[src/rtl/duft_ctrl_pkg.sv]
// Shared types and constants for the multi-cycle DUFT ap_ctrl_hs access controller.
package duft_ctrl_pkg;

  typedef enum logic [2:0] {
    ST_RST      = 3'd0,
    ST_IDLE     = 3'd1,
    ST_RD_ISSUE = 3'd2,
    ST_WR_ISSUE = 3'd3,
    ST_DONE     = 3'd4
  } state_t;

  localparam int CNT_W = 5;

  // Wide all-ones pattern; users slice off the width they need.
  localparam logic [255:0] IDLE_ADDR = '1;

  localparam logic [31:0] ERR_CODE = 32'hDEAD_BEEF;

endpackage

[src/rtl/duft_lat_cnt.sv]
// Clearable up-counter with terminal compare, shared by the read and write issue phases.
module duft_lat_cnt
  import duft_ctrl_pkg::*;
(
  input  logic             clk,
  input  logic             rst_n,
  input  logic             clr,
  input  logic             en,
  input  logic [CNT_W-1:0] limit,
  output logic             hit
);

  logic [CNT_W-1:0] cnt;

  always_ff @(posedge clk or negedge rst_n) begin
    if (!rst_n) begin
      cnt <= '0;
    end else if (clr) begin
      cnt <= '0;
    end else if (en) begin
      cnt <= cnt + CNT_W'(1);
    end
  end

  assign hit = en && (cnt == limit);

endmodule

[src/rtl/duft_ap_ctrl_hs_mc.sv]
// Multi-cycle ap_ctrl_hs controller driving the prewrapped DUFT core's address/message ports.
// Optional address range check enabled by defining DUFT_ADDR_CHK_EN.
module duft_ap_ctrl_hs_mc
  import duft_ctrl_pkg::*;
#(
  parameter int                ADDR_W     = 32,
  parameter int                DATA_W     = 32,
  parameter int                RD_LAT     = 0,
  parameter int                WR_LAT     = 1,
  parameter logic [ADDR_W-1:0] ADDR_LIMIT = ADDR_W'(32'h0000_1000)
) (
  input  logic              clk,
  input  logic              ap_rst_n,
  input  logic              ap_start,
  input  logic              rd_wr,
  input  logic [ADDR_W-1:0] addr,
  input  logic [DATA_W-1:0] wr_data,
  output logic [DATA_W-1:0] ap_return,
  output logic              ap_idle,
  output logic              ap_ready,
  output logic              ap_done,
  output logic [ADDR_W-1:0] core_rd_addr,
  output logic [ADDR_W-1:0] core_wr_addr,
  output logic [DATA_W-1:0] core_wr_msg,
  input  logic [DATA_W-1:0] core_rd_msg
);

  localparam logic [ADDR_W-1:0] NO_ADDR = IDLE_ADDR[ADDR_W-1:0];

  state_t            state;
  logic [ADDR_W-1:0] addr_q;
  logic [DATA_W-1:0] data_q;
  logic              issuing;
  logic              lat_hit;
  logic [CNT_W-1:0]  lat_limit;
  logic              addr_bad;

`ifdef DUFT_ADDR_CHK_EN
  localparam logic [DATA_W-1:0] ERR_VAL = DATA_W'(ERR_CODE);
  assign addr_bad = (addr >= ADDR_LIMIT);
`else
  assign addr_bad = 1'b0;
`endif

  assign issuing   = (state == ST_RD_ISSUE) || (state == ST_WR_ISSUE);
  // Write limit is WR_LAT-1 so the core sees exactly WR_LAT write cycles.
  assign lat_limit = (state == ST_RD_ISSUE) ? CNT_W'(RD_LAT) : CNT_W'(WR_LAT - 1);

  duft_lat_cnt u_lat_cnt (
    .clk   (clk),
    .rst_n (ap_rst_n),
    .clr   (!issuing),
    .en    (issuing),
    .limit (lat_limit),
    .hit   (lat_hit)
  );

  always_ff @(posedge clk or negedge ap_rst_n) begin
    if (!ap_rst_n) begin
      state     <= ST_RST;
      ap_return <= '0;
      addr_q    <= '0;
      data_q    <= '0;
    end else begin
      case (state)
        ST_RST: state <= ST_IDLE;
        ST_IDLE: begin
          if (ap_start) begin
            addr_q <= addr;
            data_q <= wr_data;
            if (addr_bad) begin
              state <= ST_DONE;
`ifdef DUFT_ADDR_CHK_EN
              if (rd_wr) ap_return <= ERR_VAL;
`endif
            end else begin
              state <= rd_wr ? ST_RD_ISSUE : ST_WR_ISSUE;
            end
          end
        end
        ST_RD_ISSUE: begin
          if (lat_hit) begin
            ap_return <= core_rd_msg;
            state     <= ST_DONE;
          end
        end
        ST_WR_ISSUE: if (lat_hit) state <= ST_DONE;
        ST_DONE:     state <= ST_IDLE;
        default:     state <= ST_RST;
      endcase
    end
  end

  // Handshake and core ports decode straight from state so reset takes effect at once.
  assign ap_idle      = (state == ST_IDLE) && !ap_start;
  assign ap_done      = (state == ST_DONE);
  assign ap_ready     = (state == ST_DONE);
  assign core_rd_addr = (state == ST_RD_ISSUE) ? addr_q : NO_ADDR;
  assign core_wr_addr = (state == ST_WR_ISSUE) ? addr_q : NO_ADDR;
  assign core_wr_msg  = data_q;

endmodule
[config.mk]
export PLATFORM = ihp-sg13g2
export DESIGN_NAME = duft_ap_ctrl_hs_mc
export DESIGN_NICKNAME = d
export VERILOG_FILES = /design/src/rtl/duft_ctrl_pkg.sv /design/src/rtl/duft_lat_cnt.sv /design/src/rtl/duft_ap_ctrl_hs_mc.sv
export SDC_FILE = /design/constraint.sdc
export NUM_CORES = 1
export LEC_CHECK = 0
export BUFFER_PORTS_ARGS = -buffer_cell sg13g2_buf_2
export CORE_MARGIN = 25
export CORE_UTILIZATION = 35
export DETAILED_ROUTE_END_ITERATION = 8
export PLACE_DENSITY = 0.67
export RECOVER_POWER = 25
export SYNTH_ARGS = -nofsm -noshare
export SYNTH_HDL_FRONTEND = slang
export SYNTH_SLANG_ARGS = --single-unit
[constraint.sdc]
create_clock -name clk -period 2.46 [get_ports clk]
set_clock_uncertainty 0.1 [all_clocks]
set_input_delay 0.492 -clock clk [delete_from_list [all_inputs] [get_ports clk]]
set_output_delay 0.492 -clock clk [all_outputs]
set_load 0.05 [all_outputs]
; Word level (Yosys, flattened, before mapping)
; Index checks and enable logic that the tools add are counted.
[word_totals]
reg_bits = 104
in_bits = 100
out_inout_bits = 131
wordCells = 30
[op_classes]
add_sub_neg = 1
n_eq_ne = 6
muxes = 7
reduce_logical = 11
[op_table]
columns = cell, n
row1 = $mux 32, 2
row2 = $pmux 3 s3, 1
row3 = $eq 3x2->1 const B, 2
row4 = $mux 3, 2
row5 = $reduce_and 2->1, 3
row6 = $add 5x1->5 const B, 1
row7 = $logic_not 5->1, 1
row8 = $mux 5, 1
row9 = $reduce_or 2->1, 2
row10 = $eq 3x1->1 const B, 1
row11 = $eq 3x3->1 const B, 1
row12 = $logic_not 3->1, 1
row13 = $logic_and 1x1->1, 2
row14 = $ne 2x1->1 const B, 1
row15 = $ne 2x2->1 const B, 1
row16 = $logic_not 1->1, 1
row17 = $logic_or 1x1->1, 1
row18 = $mux 1, 1

; Longest topological paths before layout
; Gate-level depths: netlist of run 1.
[logic_depth]
ltp_word = 5
ltp_mapped = 6
mapped_depth_nobuf = 3

; Hierarchy
; From an unflattened synthesis of run 1, not the netlist that was laid out.
[hier_totals]
hier_cells = 327
hier_area_um2 = 8166.6
[modules_own_cells]
columns = mod, instances, cells_per_inst, area_per_inst_um2, seq_area_each_um2
row1 = duft_ap_ctrl_hs_mc, 1, 299, 7660.4, 4849.9
row2 = duft_lat_cnt, 1, 28, 506.2, 244.9

; Worst setup path after synthesis of run 1
; No wires, ideal clock.
[synth_timing]
path_kind = input-to-output
startpoint = in ap_start
endpoint = out ap_idle
arrival_ns = 1.139
required_ns = 1.868
setup_slack_ns = 0.729
stages = 1
path_buffers = 0
path_cell_list = nor4_1
[synth_between]
elab_chain_cells = 2
[synth_rtl]
columns = element, line
row1 = from (decl), duft_ap_ctrl_hs_mc.sv:14  ; input logic ap_start,
row2 = $logic_not 1->1, duft_ap_ctrl_hs_mc.sv:95  ; assign ap_idle = (state == ST_IDLE) && !ap_start;
row3 = $logic_and 1x1->1, duft_ap_ctrl_hs_mc.sv:95
row4 = to (decl), duft_ap_ctrl_hs_mc.sv:19  ; output logic ap_idle,
; Every way passes these cells.

; Worst setup path in the final report of run 1
[layout_timing]
startpoint = reg state[2]
endpoint = out core_wr_addr[30]
[layout_between]
elab_chain_cells = 2
[layout_rtl]
columns = element, line
row1 = from (decl), duft_ap_ctrl_hs_mc.sv:30  ; state_t state;
row2 = from (signal assigned), duft_ap_ctrl_hs_mc.sv:77  ; state <= rd_wr ? ST_RD_ISSUE : ST_WR_ISSUE;
row3 = $eq 3x2->1, duft_ap_ctrl_hs_mc.sv:99  ; assign core_wr_addr = (state == ST_WR_ISSUE) ? addr_q : NO_ADDR;
row4 = $mux 32, duft_ap_ctrl_hs_mc.sv:99
row5 = to (decl), duft_ap_ctrl_hs_mc.sv:23  ; output logic [ADDR_W-1:0] core_wr_addr,
; Every way passes these cells.

==> run metrics, run 1 <==
DR vias/cell=5.39; PnR worst setup slack=0.314 ns; launch point of the worst path=state[2]$_DFFE_PN0P_; total power=8.25 mW; Die W=201 um; DRT iter0 DRCs=139; Rel. slew slack=80.9%; slowest CP cell=dfrbpq_1; status=finished, violations left; Core ar.=between 0.02 and 0.025 mm^2; post-route ant nets=0; Layout area overhead=37.3%; chip height=between 200 and 250 um; largest net degree at the start of global routing=17; sequential fraction of the synthesis area=64.2%; cell mode on critical path=buf_1; kind of cell adding the most delay to the critical path=buffers and inverters; I/O pin count=231; GRT Total Usage=6.58%; WP data required=1.87 ns; Avg WL per Cell=between 30 and 40 um; share of cells above drive strength 1=42.4%; Post-layout nets=~680; Reg-to-Reg End=ap_return[9]$_DFFE_PN0P_; grt ovf=0; die area=0.0402 mm^2; Max Cap Violations=0; Worst R2R Path Depth=4; diodes inserted=0; initial antenna violation count=0; worst slack, placed=0.628 ns; flops & latches, synth=104; first-pass GRT wire length=28200 um; Cell Rows=39; top cells by area, synth=dfrbpq_1 (64%), mux2_1 (21%), nand2b_1 (3.8%); Routability Congestion=0.609; CTS Hold Bufs=0; Peak VDD IR=5.35 mV; Crit path arrival time=~1.6 ns; CTS clk-pin slew, worst paths=0.03 ns; Clock Latency Late Sink=0.30 ns; port bufs=230; RSZ-0062 raised after global routing=false; crit path to=core_wr_addr[30]; min cycle time layout=2.15 ns; Mapped Nets=414; dominant cell type by area after synthesis=dfrbpq_1; violated checks=max-fanout violations; top cell type's share of synthesized area=~64%; Avg Inst Size Synth=25.3 um^2; final setup vio count=0; P_leak=a little under 800 nW; Post-CTS Setup Bufs=0; startpoint types=flop; count of buffer and inverter cells on the critical path=4; DR vias=3178; H-tree depth=4; drt first pass iters=4; HPWL after DPL=~16000 um; fin crit share=87.3%; n_taps=0; reg2reg setup slack=0.86 ns; Final Hold Fails=0; CP cell instances=nand2b_1 -> buf_1 -> or2_1 -> buf_1 -> buf_1 -> or2_1 -> buf_2; final setup TNS=0 ns; Root Buffer=buf_8; stages on the worst setup path=7; TritonCTS sink count=104; CP Capture Type=primary output; CP Max Fanout=8; Hold WC Path Type=reg2reg; total wire length=19800 um; Mapped Cells=approximately 310; post_cts resized=0; YS warnings=1; Reg2Reg Launch Point=u_lat_cnt.cnt[1]$_DFF_PN0_; TritonCTS Buffers=17; max-slew violation count=0; # DRC=0; vias in the first global route=3642; Tightest Pin Transition=~0.48 ns; Yosys cell types=22; critical path class=reg2out; max-fanout violation count=1; Crit path largest cell delay=0.20 ns; fmax=466 MHz; initial core utilization=35.9%; worst-case clock buffer depth=2; PD cells=757 mW/mm^2; Worst Hold Launch=core_wr_msg[3]$_DFFE_PN0P_; CTS tree=done; Cell Area, Synth=between 0.007 and 0.008 mm^2
-- cell families after synthesis --
family / synth area share (%)
flops: 64.2
xor+xnor: 0.732
buf+inv: 2.84
mux: 22.0
compound gates: 0.457
simple gates: 9.76
-- layout by cell type (no fill, tap or decap), drive strengths merged --
master / instances
and3: 2
inv: 10
nand2b: 33
dfrbpq: 104
buf: 288
a21oi: 1
nor4: 2
or2: 33
nand4: 1
or4: 1
nor3: 1
xnor2: 1
mux2: 96
o21ai: 3
nand3: 2
nand2: 1
xor2: 3
nor2: 8
-- how the worst min path moves through the flow --
stage	cells past startpoint	end	slack, ns
after floorplan	2	state[1]$_DFFE_PN0P_	0.20
after global placement	1	core_wr_msg[8]$_DFFE_PN0P_	0.21
after detailed placement	1	ap_return[4]$_DFFE_PN0P_	0.21
after CTS	1	ap_return[29]$_DFFE_PN0P_	0.22
after global routing	2	ap_return[12]$_DFFE_PN0P_	0.22
final	1	core_wr_msg[3]$_DFFE_PN0P_	0.22
-- area by class of cell --
type	count	area (um^2)
fillers	1233	11200
flip-flops and latches	104	5090
multi-input cells	188	2610
repair buffers	271	2380
clock buffers	17	749
clock inverters	8	43.5
inverters	2	10.9
-- worst reg2reg max path, stage by stage, from the launching register on --
cell and delay, ns:
dfrbpq_1 0.21, or4_1 0.27, nor4_2 0.39, buf_1 0.31, mux2_1 0.21
-- metrics by stage --
step / hold slack [ns] / util [%] / instances / instance area, um^2
after global routing: 0.219 / 49.4 / 590 / 10900
final: 0.216 / 49.4 / 590 / 10900
after floorplan: 0.205 / - / 314 / 7930
after global placement: 0.208 / 45.8 / 565 / 10100
after CTS: 0.220 / 49.4 / 590 / 10900
after detailed placement: 0.209 / 45.8 / 565 / 10100
-- where the power goes --
part           internal [mW]  switching (mW)  total [mW]
logic                   1.18            1.86        3.05
clock network          0.984           0.482        1.47
registers               3.42           0.312        3.73
-- layer usage --
layer	part of all wire, %	GRT usage, %	vias to the layer above	routed length (um)
Metal1	-	-	1699	-
Metal2	55	16.0	1462	10800
Metal3	45	10.8	17	8910
Metal4	0.41	0	0	82
Metal5	0	0	-	0
-- registers in the layout (all words and copies together) (netlist names) --
name           cells
core_wr_msg       32
addr_q            32
ap_return         32
state              3
u_lat_cnt.cnt      5
-- synth_stat cells (all sizes together) --
master / count
xor2: 3
dfrbpq: 104
nand2b: 33
or2: 33
or4: 1
a21oi: 1
nand2: 1
xnor2: 1
and3: 2
buf: 20
nand3: 2
mux2: 96
o21ai: 3
nor2: 8
nor4: 2
nand4: 1
inv: 2
nor3: 1
Note: power is estimated with default switching activity, not from simulation.
==> inputs of run 2 (changes only) <==
--- a/config.mk
+++ b/config.mk
@@ -5,6 +5,7 @@
 export SDC_FILE = /design/constraint.sdc
 export NUM_CORES = 1
 export LEC_CHECK = 0
+export ABC_AREA = 1
 export BUFFER_PORTS_ARGS = -buffer_cell sg13g2_buf_2
 export CORE_MARGIN = 25
 export CORE_UTILIZATION = 35
==> run 2 against run 1 <==
Net effect: the flow still finishes with violations (max-fanout violations); synthesized area increased by 2.4%; sequential cell count unchanged; worst hold slack got worse by 0.047 ns; wire length increased by 6.8%; via count increased by 21%; utilization increased by 0.71 points; global-route usage increased by 0.18 points; cell area increased by 2.7%; sequential share of layout area decreased by 1.2 points; synthesized cell count increased by 46%; register-to-register slack improved by 0.09 ns; sequential power decreased by 4%; critical path type unchanged; critical endpoint is now core_wr_addr[15]; largest cell class unchanged; largest power group unchanged.
==> run metrics, run 2 <==
CTS clk-pin slew, worst paths=0.03 ns; Hold Path Depth=1; Post-CTS Setup Bufs=0; post_cts resized=0; DR vias/cell=5.16; GRT Max-Usage Layer=Metal2; Die W=202 um; Routability Congestion=0.613; WP data required=roughly 1.9 ns; first-pass GRT wire length=around 31000 um; Worst Hold Launch=u_lat_cnt.cnt[0]$_DFF_PN0_; Worst R2R Path Depth=10; Reg2Reg Launch Point=state[1]$_DFFE_PN0P_; n_taps=0; Final Hold Fails=0; most frequent cells in the layout=buf_2 (233), nand2_1 (136), dfrbpq_1 (104); min cycle time layout=2.15 ns; GRT Total Usage=around 6.8%; Peak VDD IR=8.60 mV; number of fill cells in the layout=1297; fin area=0.0112 mm^2; CP Capture Type=primary output; CP cell instances=inv_1 -> nor2_2 -> inv_2 -> nor2_1 -> buf_2 -> buf_1 -> nand2_1 -> buf_2; Mapped Cells=460; Core ar.=0.0224 mm^2; initial antenna violation count=0; Max Cap Violations=0; TritonCTS sink count=between 100 and 150; Root Buffer=buf_8; max-slew violation count=0; worst-case clock buffer depth=2; final setup TNS=0 ns; top cells by area, synth=dfrbpq_1 (63%), nand2_1 (12%), mux2_1 (7.1%); diodes inserted=0; PD cells=698 mW/mm^2; CTS Hold Bufs=0; CTS tree=done; startpoint types=flop; vias in the first global route=between 4000 and 5000; port bufs=between 200 and 250; chip height=slightly above 200 um; Clock Latency Late Sink=around 0.29 ns; status=finished, violations left; # DRC=0; total wire length=21100 um; top cell type's share of synthesized area=62.7%; final setup vio count=0; Crit path arrival time=1.56 ns; Reg-to-Reg End=ap_return[9]$_DFFE_PN0P_; grt ovf=0; total power=7.82 mW; Mapped Nets=560; dominant cell type by area after synthesis=dfrbpq_1; initial core utilization=36.3%; Hold WC Path Type=reg2reg; Yosys cell types=19; TritonCTS Buffers=17; CP Max Fanout=8; P_leak=768 nW; drt first pass iters=4; commonest non-fill, non-tap cell in the layout=buf_2; list of most frequent post-synthesis cells=nand2_1 (136), dfrbpq_1 (104), nor2_1 (41); YS warnings=1; I/O pin count=231; Avg WL per Cell=28.5 um; slowest CP cell=nor2_1; Layout area overhead=37.8%; violated checks=max-fanout violations; sequential fraction of the synthesis area=between 60% and 70%; most frequent cell after synthesis=nand2_1; H-tree depth=4; Rel. slew slack=86.6%; RSZ-0062 raised after global routing=false; DR vias=3832; kind of cell adding the most delay to the critical path=buffers and inverters; HPWL after DPL=17900 um; count of buffer and inverter cells on the critical path=5; critical path class=reg2out; Most used DFF post-synth=dfrbpq_1; die area=0.0409 mm^2; global routing usage on Metal2=15.8%; global routing usage on Metal3=11.6%; max-fanout violation count=1; Avg Inst Size Synth=17.7 um^2; DRT iter0 DRCs=between 150 and 200; fmax=about 470 MHz; fin crit share=87.3%; largest net degree at the start of global routing=17; share of cells above drive strength 1=about a third; launch point of the worst path=state[1]$_DFFE_PN0P_; Crit path largest cell delay=roughly 0.28 ns; Cell Rows=39; WHS Endpoint=u_lat_cnt.cnt[0]$_DFF_PN0_; Tightest Pin Transition=0.335 ns; post-route ant nets=0; GR Layer Usage Metal4=0.0634%; Post-layout nets=836; flops & latches, synth=roughly 100; reg2reg setup slack=0.95 ns; cell mode on critical path=buf_2; Cell Area, Synth=0.00812 mm^2; DP Area=~0.010 mm^2
run 2: worst max-delay path by stage:
stage / end / slack, ns / cells after the start
6_report: core_wr_addr[15] / 0.31 / 8
5_1_grt: core_wr_addr[15] / 0.08 / 8
4_1_cts: core_wr_addr[15] / 0.23 / 8
3_5_place_dp: core_wr_addr[15] / 0.56 / 8
3_3_place_gp: core_wr_addr[16] / 0.67 / 8
2_1_floorplan: ap_ready / 0.79 / 5
run 2: layout make-up:
class	count	area (um^2)	area share (%)
Clock buffer	17	749	6.69
Inverter	39	214	1.91
Sequential cell	104	5090	45.5
Multi-Input combinational cell	289	2600	23.2
Clock inverter	8	43.5	0.389
Timing Repair Buffer	285	2490	22.3
run 2: kinds of logic (layout without fill, tap and decap cells):
family / after synthesis / count (layout) / share of synthesized area (%)
multiplexers: 32 / 32 / 7.15
buffers and inverters: 67 / 349 / 5.16
flip-flops: 104 / 104 / 62.7
AO/OA/AOI/OAI: 33 / 33 / 3.69
AND/OR/NAND/NOR: 224 / 224 / 21.3
run 2: power by group:
part / internal [mW] / switching (mW) / total [mW]
sequential: 3.35 / 0.211 / 3.57
clock: 0.982 / 0.482 / 1.47
combinational: 0.836 / 1.95 / 2.79
total: 5.17 / 2.65 / 7.82
run 2: metrics by stage:
stage | cells | util [%] | setup slack, ns | hold slack (ns)
after detailed placement | 717 | 46.6 | 0.564 | 0.165
after global placement | 717 | 46.6 | 0.670 | 0.164
after CTS | 742 | 50.1 | 0.230 | 0.174
after global routing | 742 | 50.1 | 0.0756 | 0.189
after floorplan | 460 | - | 0.787 | 0.146
final | 742 | 50.1 | 0.313 | 0.169
run 2: per-layer routing:
| layer | wire [um] | up-vias |
|---|---|---|
| Metal5 | 0 | - |
| Metal4 | 203 | 0 |
| Metal3 | 10100 | 28 |
| Metal2 | 10800 | 1711 |
| Metal1 | - | 2093 |
==> inputs of run 3 (changes only) <==
--- a/config.mk
+++ b/config.mk
@@ -11,7 +11,6 @@
 export CORE_UTILIZATION = 35
 export DETAILED_ROUTE_END_ITERATION = 8
 export PLACE_DENSITY = 0.67
-export RECOVER_POWER = 25
 export SYNTH_ARGS = -nofsm -noshare
 export SYNTH_HDL_FRONTEND = slang
 export SYNTH_SLANG_ARGS = --single-unit
==> run 3 against run 2 <==
Net effect: the run still ends with max-fanout violations unresolved; via count grew 0.10%; power barely moved; die area unchanged; maximum frequency decreased by 0.34%; global-route usage unchanged; wire length hardly changed; highest routed layer unchanged.
==> run metrics, run 3 (same netlist as run 2, synthesis figures left out) <==
max-slew violation count=0; Core ar.=~0.022 mm^2; Reg-to-Reg End=ap_return[9]$_DFFE_PN0P_; most frequent cells in the layout=buf_2 (235), nand2_1 (136), dfrbpq_1 (104); # DRC=0; CP Capture Type=primary output; CTS clk-pin slew, worst paths=0.03 ns; Peak VDD IR=8.60 mV; TritonCTS Buffers=17; Layout Utilization=50.1%; commonest non-fill, non-tap cell in the layout=buf_2; Tightest Pin Transition=0.335 ns; chip height=202 um; Die W=202 um; grt ovf=0; die area=roughly 0.041 mm^2; multi-input logic area=between 0.002 and 0.003 mm^2; Final Hold Fails=0; port bufs=230; WP data required=1.87 ns; Root Buffer=buf_8; reg2reg setup slack=0.98 ns; min cycle time layout=2.15 ns; cell mode on critical path=buf_2; critical path class=reg2out; Clk pwr share=between 10% and 20%; share of cells above drive strength 1=between 30% and 40%; TritonCTS sink count=104; Avg WL per Cell=approximately 28 um; Reg area=0.00509 mm^2; fmax=464 MHz; Rel. slew slack=86.6%; slowest CP cell=nor2_1; Layout area overhead=37.9%; wl on Metal2=10800 um; DR vias/cell=5.17; Worst R2R Path Depth=8; GRT Total Usage=6.77%; final setup vio count=0; drt first pass iters=4; final setup TNS=0 ns; count of buffer and inverter cells on the critical path=5; post_cts resized=0; CTS tree=done; Post-CTS Setup Bufs=0; total wire length=~21000 um; initial antenna violation count=0; violated checks=max-fanout violations; I/O pin count=231; kind of cell adding the most delay to the critical path=buffers and inverters; RSZ-0062 raised after global routing=false; CP Max Fanout=8; DRT iter0 DRCs=165; net switching power=2.65 mW; Reg power frac=45.6%; HPWL after DPL=17900 um; n_taps=0; Cells after DPL=~720; P_leak=767 nW; startpoint types=flop; WHS Endpoint=u_lat_cnt.cnt[0]$_DFF_PN0_; worst-case clock buffer depth=2; Clock Latency Late Sink=0.29 ns; Crit path arrival time=1.56 ns; Metal4 Routed Length=203 um; Cell Rows=39; PD cells=698 mW/mm^2; DR vias=3836; diodes inserted=0; combinational share of power=35.7%; Hold WC Path Type=reg2reg; Crit path largest cell delay=0.28 ns; H-tree depth=4; Reg2Reg Launch Point=state[0]$_DFFE_PN0P_; stages on the worst setup path=8; largest net degree at the start of global routing=17; status=finished, violations left; post-route ant nets=0; Routability Congestion=0.613; initial core utilization=36.3%; Sw Ratio=33.8%; first-pass GRT wire length=about 31000 um; fin cells=about 740; vias in the first global route=~4200; Post-layout nets=836; number of fill cells in the layout=1296; Metal3 WL=just over 10000 um; CTS Hold Bufs=0; CP cell instances=inv_1 -> nor2_2 -> inv_2 -> nor2_1 -> buf_2 -> buf_1 -> nand2_1 -> buf_2; fin crit share=87.6%; Hold Path Depth=1; Max Cap Violations=0; cell-internal power=roughly 5.2 mW; Worst Hold Launch=u_lat_cnt.cnt[0]$_DFF_PN0_; max-fanout violation count=1
==> run 3: cell count changes in the layout (fill, tap and decap cells not counted) <==
cell,change
nor3_1,-1
buf_1,-2
nor3_2,+1
buf_2,+2
==> run 3: metal layers <==
metal   track usage, %  part of all wire (%)  vias to the layer above
Metal4          0.0634                  0.96                        0
Metal3            11.6                    48                       28
Metal2            15.8                    51                     1715
Metal1               -                     -                     2093
Metal5               0                     0                        -
==> run 3: final cells by class <==
| cell class | instances | share of cell area, % |
|---|---|---|
| Sequential cell | 104 | 45.5 |
| Multi-Input combinational cell | 289 | 23.3 |
| Timing Repair Buffer | 285 | 22.3 |
| Clock buffer | 17 | 6.69 |
| Inverter | 39 | 1.91 |
| Clock inverter | 8 | 0.389 |
==> run 3: power groups by stage <==
stage / registers [mW] / clock network (mW) / logic [mW]
floorplan: 4.37 / 0 / 1.09
global placement: 3.57 / 0 / 2.78
detailed placement: 3.59 / 0 / 2.84
CTS: 3.58 / 1.50 / 2.84
global route: 3.62 / 1.57 / 3.01
finish: 3.57 / 1.47 / 2.79
==> run 3: through the flow <==
step / worst slack (ns) / hold WS [ns] / instance area [um^2] / total power, mW
finish: 0.306 / 0.172 / 11200 / 7.82
global route: 0.0689 / 0.189 / 11200 / 8.20
CTS: 0.230 / 0.174 / 11200 / 7.91
detailed placement: 0.564 / 0.165 / 10400 / 6.42
global placement: 0.670 / 0.164 / 10400 / 6.35
floorplan: 0.787 / 0.146 / 8120 / 5.46
==> run 3: worst max path at each step <==
stage	startpoint	end	slack (ns)
2_1_floorplan	state[0]$_DFFE_PN0P_	ap_ready	0.79
5_1_grt	state[1]$_DFFE_PN0P_	core_wr_addr[15]	0.07
3_3_place_gp	state[1]$_DFFE_PN0P_	core_wr_addr[16]	0.67
3_5_place_dp	state[1]$_DFFE_PN0P_	core_wr_addr[15]	0.56
6_report	state[1]$_DFFE_PN0P_	core_wr_addr[15]	0.31
4_1_cts	state[1]$_DFFE_PN0P_	core_wr_addr[15]	0.23
